`src/rtl/noc_flit_injector.sv`:
```
// Purpose : local packet injector; allocates a downstream VC round-robin, emits head/body/tail flits.
// Latency : descriptor accept -> head valid in 2 cycles minimum; body flits are zero-latency pass-through.
// Backpres: head is held stable until out_ready; body backpressure goes straight to data_ready; VC_ALLOC stalls with no free VC.
// Option  : define NOC_INJ_PERF_EN to add the perf_flits / perf_pkts / perf_stall counters.
module noc_flit_injector #(
    parameter  int FLIT_WIDTH = 32,
    parameter  int VC_NUM     = 4,
    parameter  int DEST_W     = 8,
    parameter  int LEN_W      = 8,
    localparam int VC_W       = $clog2(VC_NUM),
    localparam int PAYLOAD_W  = FLIT_WIDTH - 2 - VC_W
) (
    input  logic                  clk,
    input  logic                  rst_n,
    input  logic                  pkt_valid,
    output logic                  pkt_ready,
    input  logic [DEST_W-1:0]     pkt_dest,
    input  logic [LEN_W-1:0]      pkt_len,
    input  logic                  data_valid,
    output logic                  data_ready,
    input  logic [PAYLOAD_W-1:0]  data,
    output logic                  out_valid,
    input  logic                  out_ready,
    output logic [FLIT_WIDTH-1:0] out_flit,
    input  logic [VC_NUM-1:0]     out_vc_ready,
    output logic                  busy
`ifdef NOC_INJ_PERF_EN
    ,
    output logic [31:0]           perf_flits,
    output logic [31:0]           perf_pkts,
    output logic [31:0]           perf_stall
`endif
);

    localparam logic [1:0] T_BODY   = 2'b00;
    localparam logic [1:0] T_HEAD   = 2'b01;
    localparam logic [1:0] T_TAIL   = 2'b10;
    localparam logic [1:0] T_SINGLE = 2'b11;

    typedef enum logic [1:0] {S_IDLE, S_VC_ALLOC, S_HEAD, S_BODY} state_t;

    typedef struct packed {
        logic [1:0]           ftype;
        logic [VC_W-1:0]      vc;
        logic [PAYLOAD_W-1:0] dat;
    } flit_t;

    // The head must carry {len, dest}, and the VC field must address every VC exactly.
    if (PAYLOAD_W < DEST_W + LEN_W) begin : g_bad_payload_w
        $error("noc_flit_injector: payload field too narrow for {pkt_len, pkt_dest}");
    end
    if (VC_NUM < 2 || (1 << VC_W) != VC_NUM) begin : g_bad_vc_num
        $error("noc_flit_injector: VC_NUM must be a power of two and at least 2");
    end

    state_t                state;
    logic [DEST_W-1:0]     dest_q;
    logic [LEN_W-1:0]      len_q;
    logic [LEN_W-1:0]      remaining;
    logic [VC_W-1:0]       vc_sel;
    logic [VC_W-1:0]       rr_ptr;
    logic                  head_vld;
    flit_t                 head_flit;
    flit_t                 body_flit;
    logic [VC_W-1:0]       alloc_vc;
    logic [VC_W-1:0]       scan_vc;
    logic                  alloc_found;
    logic [PAYLOAD_W-1:0]  head_data;

    // Round-robin search: first free VC at or after rr_ptr, wrapping through the power-of-two index space.
    always_comb begin
        alloc_found = 1'b0;
        alloc_vc    = '0;
        scan_vc     = '0;
        for (int i = 0; i < VC_NUM; i++) begin
            scan_vc = rr_ptr + VC_W'(i);
            if (!alloc_found && out_vc_ready[scan_vc]) begin
                alloc_found = 1'b1;
                alloc_vc    = scan_vc;
            end
        end
    end

    // Head data field: zero-padded {len, dest} from the captured descriptor.
    always_comb begin
        head_data                        = '0;
        head_data[DEST_W+LEN_W-1:0]      = {len_q, dest_q};
    end

    // Body flits pass payload straight through; the last one is typed TAIL.
    always_comb begin
        body_flit.ftype = (remaining == LEN_W'(1)) ? T_TAIL : T_BODY;
        body_flit.vc    = vc_sel;
        body_flit.dat   = data;
    end

    assign out_valid  = head_vld | ((state == S_BODY) & data_valid);
    assign out_flit   = (state == S_BODY) ? body_flit : head_flit;
    assign data_ready = (state == S_BODY) & out_ready;

    // Packet sequencer: descriptor capture, VC allocation, head issue, body countdown.
    always_ff @(posedge clk) begin
        if (!rst_n) begin
            state     <= S_IDLE;
            pkt_ready <= 1'b0;
            busy      <= 1'b0;
            dest_q    <= '0;
            len_q     <= '0;
            remaining <= '0;
            vc_sel    <= '0;
            rr_ptr    <= '0;
            head_vld  <= 1'b0;
            head_flit <= '0;
        end else begin
            case (state)
                S_IDLE: begin
                    pkt_ready <= 1'b1;
                    if (pkt_valid && pkt_ready) begin
                        dest_q    <= pkt_dest;
                        len_q     <= pkt_len;
                        pkt_ready <= 1'b0;
                        busy      <= 1'b1;
                        state     <= S_VC_ALLOC;
                    end
                end
                S_VC_ALLOC: begin
                    if (alloc_found) begin
                        vc_sel          <= alloc_vc;
                        rr_ptr          <= alloc_vc + VC_W'(1);
                        head_flit.ftype <= (len_q == '0) ? T_SINGLE : T_HEAD;
                        head_flit.vc    <= alloc_vc;
                        head_flit.dat   <= head_data;
                        head_vld        <= 1'b1;
                        state           <= S_HEAD;
                    end
                end
                S_HEAD: begin
                    if (out_ready) begin
                        head_vld  <= 1'b0;
                        head_flit <= '0;
                        if (len_q == '0) begin
                            state     <= S_IDLE;
                            busy      <= 1'b0;
                            pkt_ready <= 1'b1;
                        end else begin
                            remaining <= len_q;
                            state     <= S_BODY;
                        end
                    end
                end
                S_BODY: begin
                    if (data_valid && out_ready) begin
                        remaining <= remaining - LEN_W'(1);
                        if (remaining == LEN_W'(1)) begin
                            state     <= S_IDLE;
                            busy      <= 1'b0;
                            pkt_ready <= 1'b1;
                        end
                    end
                end
                default: state <= S_IDLE;
            endcase
        end
    end

`ifdef NOC_INJ_PERF_EN
    // Free-running wrap-around counters: flits sent, packets started, and stall cycles.
    always_ff @(posedge clk) begin
        if (!rst_n) begin
            perf_flits <= '0;
            perf_pkts  <= '0;
            perf_stall <= '0;
        end else begin
            if (out_valid && out_ready) perf_flits <= perf_flits + 32'd1;
            if (head_vld && out_ready)  perf_pkts  <= perf_pkts + 32'd1;
            if ((state == S_VC_ALLOC && !alloc_found) || (out_valid && !out_ready))
                perf_stall <= perf_stall + 32'd1;
        end
    end
`endif

endmodule

```
`config.mk`:
```
export PLATFORM = ihp-sg13g2
export DESIGN_NAME = noc_flit_injector
export DESIGN_NICKNAME = d
export VERILOG_FILES = /design/src/rtl/noc_flit_injector.sv
export SDC_FILE = /design/constraint.sdc
export NUM_CORES = 1
export LEC_CHECK = 0
export ABC_AREA = 1
export CORE_MARGIN = 20
export CORE_UTILIZATION = 62
export CTS_CLUSTER_SIZE = 7
export DETAILED_ROUTE_END_ITERATION = 10
export DONT_BUFFER_PORTS = 1
export PLACE_DENSITY_LB_ADDON = 0.3
export SYNTH_ARGS = -nofsm -noshare
export SYNTH_HDL_FRONTEND = slang
export SYNTH_SLANG_ARGS = --single-unit
export TNS_END_PERCENT = 30
```
`constraint.sdc`:
```
create_clock -name clk -period 1.4 [get_ports clk]
set_input_delay 0.07 -clock clk [delete_from_list [all_inputs] [get_ports clk]]
set_output_delay 0.07 -clock clk [all_outputs]
set_load 0.03 [all_outputs]
```
==> results of run 1 <==
[critical path: stages (launching register included)]
cell and delay (ns):
dfrbpq_2 0.23, buf_1 0.12, o21ai_1 0.14, nor2_2 0.07
nand2_2 0.04, nand2_2 0.10, inv_4 0.07, buf_1 0.19
a22oi_1 0.13, nor2_1 0.10
[flip-flops by register name, indices dropped and copies added, names as in the netlist]
register	count
head_flit	20
dest_q	8
len_q	8
remaining	8
rr_ptr	2
state	2
vc_sel	2
busy	1
pkt_ready	1
[power by group]
part	switching, mW	internal [mW]
clock network	0.326	0.246
registers	0.193	2.43
logic	1.03	0.585
total	1.55	3.26
[path summary, 6_finish.rpt]
path                   endpoint  slack [ns]          start
setup / recovery  head_flit[12]        0.07      rr_ptr[0]
hold / removal     remaining[6]        0.02          rst_n
setup reg to reg  head_flit[12]        0.07      rr_ptr[0]
hold reg to reg   head_flit[29]        0.31  head_flit[29]
[synth_stat cells, drive strengths merged]
cell	number	area, um2
o21ai	27	245
a22oi	18	195
nand2	41	316
nor3	10	98.0
nor2	47	356
dfrbpq	52	2550
inv	36	203
mux2	18	327
nand4	2	21.8
nor4	3	43.5
a21oi	43	390
nor2b	23	212
xnor2	2	29.0
nand3	5	45.4
xor2	1	14.5
tiehi	1	7.26
a21o	2	25.4
buf	19	192
nand2b	4	36.3
[cells in the final DEF (no fill, tap or decap), drive strengths merged]
master | netlist | final
xor2 | 1 | 1
nand2b | 4 | 4
nor2b | 23 | 23
nand2 | 41 | 41
a22oi | 18 | 18
xnor2 | 2 | 2
dlygate4sd3 | 0 | 17
nand3 | 5 | 5
a21oi | 43 | 43
inv | 36 | 40
nor2 | 47 | 47
nand4 | 2 | 2
dfrbpq | 52 | 52
nor3 | 10 | 10
mux2 | 18 | 18
nor4 | 3 | 3
tiehi | 1 | 52
o21ai | 27 | 27
buf | 19 | 42
a21o | 2 | 2
[cells by family (layout without fill, tap and decap cells)]
| group | Yosys count | count (layout) | synth area share, % |
|---|---|---|---|
| simple gates | 135 | 135 | 21.3 |
| compound gates | 90 | 90 | 16.1 |
| buf+inv | 55 | 99 | 7.46 |
| flops | 52 | 52 | 48.0 |
| mux | 18 | 18 | 6.16 |
| xor+xnor | 3 | 3 | 0.821 |
| other cells | 1 | 52 | 0.137 |
[layer usage]
metal	vias up	track usage, %	wire length, um
Metal3	48	13.5	5150
Metal1	1359	-	-
Metal4	0	0.0538	241
Metal5	-	0	0
Metal2	1202	22.0	5940
[final cells by class]
type | instances | area (um2) | area share, %
flip-flops and latches | 52 | 2550 | 41.2
multi-input cells | 246 | 2360 | 38.1
repair buffers | 50 | 552 | 8.91
tie cells | 52 | 377 | 6.09
inverters | 36 | 203 | 3.28
clock buffers | 9 | 131 | 2.11
clock inverters | 4 | 21.8 | 0.352
[timing repair]
item,in CTS,in global routing
resized for setup,2,3
setup buffers,0,1
pin swaps,0,0
hold buffers,15,2
hold endpoints to repair,21,2
setup endpoints to repair,8,26
[per-stage QoR]
step | utilization, % | power (mW) | hold WS, ns | area [um2]
after floorplan | - | 3.87 | 0.157 | 5680
after global placement | 71.3 | 4.10 | 0.167 | 5710
after detailed placement | 71.3 | 4.17 | 0.170 | 5710
after CTS | 76.3 | 4.76 | 0.00306 | 6110
after global routing | 77.3 | 5.04 | 0.0282 | 6190
final | 77.3 | 4.80 | 0.0232 | 6190
==> impl_metrics.ini, run 1 <==
[run_status]
outcome = finished, final reports clean

[layout]
fill_cells = 348
syn_to_final_growth_pct = 16.7
drive_above_1_share_pct = 7.13
insertedDiodeCount = 0
layout.cells.non_filler = 449
nets = 500

[floorplanning]
coreArea_um2 = 8010
ioPinCount = 89
design.die.area_um2 = 17600
taps = 0
start_util_pct = 66.2
fp-row-count = 23
fp.dieH_um = 133
die_w_um = 133

[clock_network]
cts.sinks = 52
htreeDepth = 3
clk_latency_ns = 0.23
path_clk_slew_ns = 0.05
cts_made_buffers = 9
clock_path_buffers = 2
cts-root-buf = buf_4
tritoncts = done

[yosys]
syn_avg_cell_area_um2 = 15.0
ys_ff_latch = 52
post_synth_num_cell_types = 28
syn_area_um2 = 5310
yosysWarningCount = 1
synth_cells = 354
yosysSeqAreaShare_pct = 48.0

[min_path]
hold_depth = 2
hold_class = input pin to flop

[place]
preCtsSetupSlack_ns = -0.0373
portBuffers = 0
gp_congestion = 0.598
place_inst = 414
hpwl_mm = 8.99

[detailed_routing]
first_pass_iters = 4
ant_nets = 0
drc = 0
wl_per_cell_um = 25.2
drtIter0Drc = 142
vias = 2609
vias_per_cell = 5.81
routed_wl_mm = 11.3

[global_route]
grt_pass1_vias = 2555
grt-ovfl-total = 0
grt_max_degree = 22
grt_use_total_pct = 8.62
grt_pass1_wl_mm = 17.0
antenna_found_initial = 0

[timing]
setup_viol = 0
period_minus_slack_ns = 1.33
hold_viol = 0
fanout_violations = 0
grt_setup_unrepaired = true
max_freq_ghz = 0.752
drv_slew = 0
relSlewSlack_pct = 87.4
fin_crit_sh_pct = 95.0
finalSetupTns_ns = 0
setup_ws_ns = 0.0704
tightest_slew_ns = 0.315
skew_ns = 0.00810

[pwr]
vdd_drop_max_mv = 5.08
p_per_area_nw_per_um2 = 776
p_leak_nw = 147

[setup_path]
r2r_cells = 9
required_ns = 1.49
crit_arrival_ns = 1.42
critPathMaxFanout = 8
critical_path_class = flop to flop
cp-start-kind = flop
crit_path_end_kind = flop

[job]
max-cap-violations = 0
Power figures use the tool's default switching activity.
==> run 2, diff against run 1 <==
clock period = 1.25 ns   (was 1.4 ns; I/O delays follow)
==> run 2 against run 1 <==
Hold slack better by 0.0035 ns. Worst setup slack worse by 0.079 ns. Design area rose by 6.0%. Clock skew is 0.0046 ns lower. Largest cell class unchanged. The run now ends with negative setup slack unresolved. Maximum frequency is 5.6% higher. Largest power group unchanged. Critical endpoint is now head_flit[7].
==> impl_metrics.ini, run 2 (synthesis results as in run 1) <==
[run_status]
outcome = complete, but fails checks
violations = negative setup slack

[timing]
fin_hold_ws_ns = 0.0266
fin_crit_sh_pct = 101
max_freq_ghz = 0.794
setup_viol = 1
setup_ws_ns = -0.00882
tightest_slew_ns = 0.293
skew_ns = 0.00353
fanout_violations = 0
relSlewSlack_pct = 88.3
drv_slew = 0
grt_setup_unrepaired = true
period_minus_slack_ns = 1.26
hold_viol = 0

[clock_network]
path_clk_slew_ns = 0.05
tritoncts = done
cts-root-buf = buf_4
cts.sinks = 52
htreeDepth = 3
cts_made_buffers = 9
clk_latency_ns = 0.23
clock_path_buffers = 2

[detailed_routing]
routed_wl_mm = 12.0
drc = 0
vias_per_cell = 5.80
vias = 2761
wl_metal4_um = 465
wl_metal3_mm = 5.35
ant_nets = 0
drtIter0Drc = 132
wl_metal2_mm = 6.14
first_pass_iters = 4
wl_per_cell_um = 25.1

[floorplanning]
coreArea_um2 = 8010
die_w_um = 133
taps = 0
fp-row-count = 23
start_util_pct = 66.2
fp.dieH_um = 133
ioPinCount = 89
design.die.area_um2 = 17600

[setup_path]
crit_arrival_ns = 1.36
slowest_delay_ns = 0.25
crit_path_end_kind = flop
critical_path.slowest_cell = dfrbpq_2
r2r-start = rr_ptr[0]
cp-start-kind = flop
critPathMaxFanout = 7
critical_path_class = flop to flop
crit_top_cell = nand2_2
cp_cell_sequence = buf_2 -> o21ai_1 -> nor2_2 -> nand2_2 -> nand2_2 -> inv_4 -> nor2b_2 -> buf_8 -> a22oi_1 -> nor2_1
required_ns = 1.35
startpoint = rr_ptr[0]

[min_path]
min_from = rst_n
hold_class = input pin to flop

[place]
place_inst = 426
hpwl_mm = 8.52
preCtsSetupSlack_ns = -0.0344
gp_congestion = 0.579
place_area_um2 = 5860
portBuffers = 0

[global_route]
grt_use_metal3_pct = 14.3
grt.busiest_layer = Metal2
antenna_found_initial = 0
grt_max_degree = 22
grt_util_metal4_pct = 0.404
grt_use_total_pct = 8.81
grt_pass1_vias = 2731
use_metal2_pct = 21.5
grt_pass1_wl_mm = 17.5
grt-ovfl-total = 0

[layout]
drive_above_1_share_pct = 14.5
largest_register = head_flit
syn_to_final_growth_pct = 23.7
largest_reg_flops = 20
mostFrequentLayoutCell = tiehi
insertedDiodeCount = 0
final_cell_mix = tiehi, dfrbpq_1, a21oi_1, nor2_1, inv_1
nets = 527
layout.cells.non_filler = 476
fill_cells = 312
final_area_um2 = 6560

[pwr]
p_leak_nw = 134
vdd_drop_max_mv = 14.4
p_per_area_nw_per_um2 = 869
power.total_mw = 5.71

[job]
max-cap-violations = 0
run 2: changes by cell type in the layout (fill, tap and decap cells not counted), moves of 4 or more:
cell,before,now
buf_2,3,18
mux2_2,0,11
buf_8,0,8
mux2_1,18,7
buf_1,26,34
buf_4,13,9
run 2: where the power goes:
group	internal, mW	total [mW]	switching [mW]
Combinational	0.911	2.14	1.23
Sequential	2.73	2.93	0.207
Clock	0.275	0.630	0.354
run 2: repair_timing:
item	in CTS	in global routing
setup buffers	0	16
endpoints found under the setup margin	36	47
hold buffers	17	0
pin swaps	0	10
hold endpoints to repair	21	0
gates resized for setup	13	23
run 2: path summary, 6_finish.rpt:
kind                    to  slack, ns  depth (start not counted)
max           head_flit[7]     -0.009                         10
min           head_flit[9]       0.03                          2
max reg2reg   head_flit[7]     -0.009                         10
min reg2reg  head_flit[28]       0.31                          2
run 2: layout make-up:
class                   instances  area, um2  share of cell area, %
flip-flops and latches         52       2550                   38.9
multi-input cells             246       2400                   36.5
repair buffers                 77        876                   13.3
tie cells                      52        377                   5.75
inverters                      36        207                   3.15
clock buffers                   9        131                   1.99
clock inverters                 4       21.8                  0.332
run 2: through the flow:
step                utilization, %  setup TNS (ns)
floorplan                        -               0
detailed placement            73.2          -0.273
global route                  81.9          -0.663
global placement              73.2               0
CTS                           78.8         -0.0371
finish                        81.9        -0.00882
run 2: worst max-delay path: cells and delay by family, from the launching register on:
family | cells | cell delay (ns)
AOI/OAI and AO/OA | 2 | 0.16
buffers and inverters | 3 | 0.29
DFF | 1 | 0.25
and+or+nand+nor | 5 | 0.44
run 2: layer usage:
metal   vias to the layer above  part of all wire (%)
Metal2                     1271                    51
Metal3                       76                    45
Metal1                     1410                     -
Metal5                        -                 0.075
Metal4                        4                   3.9
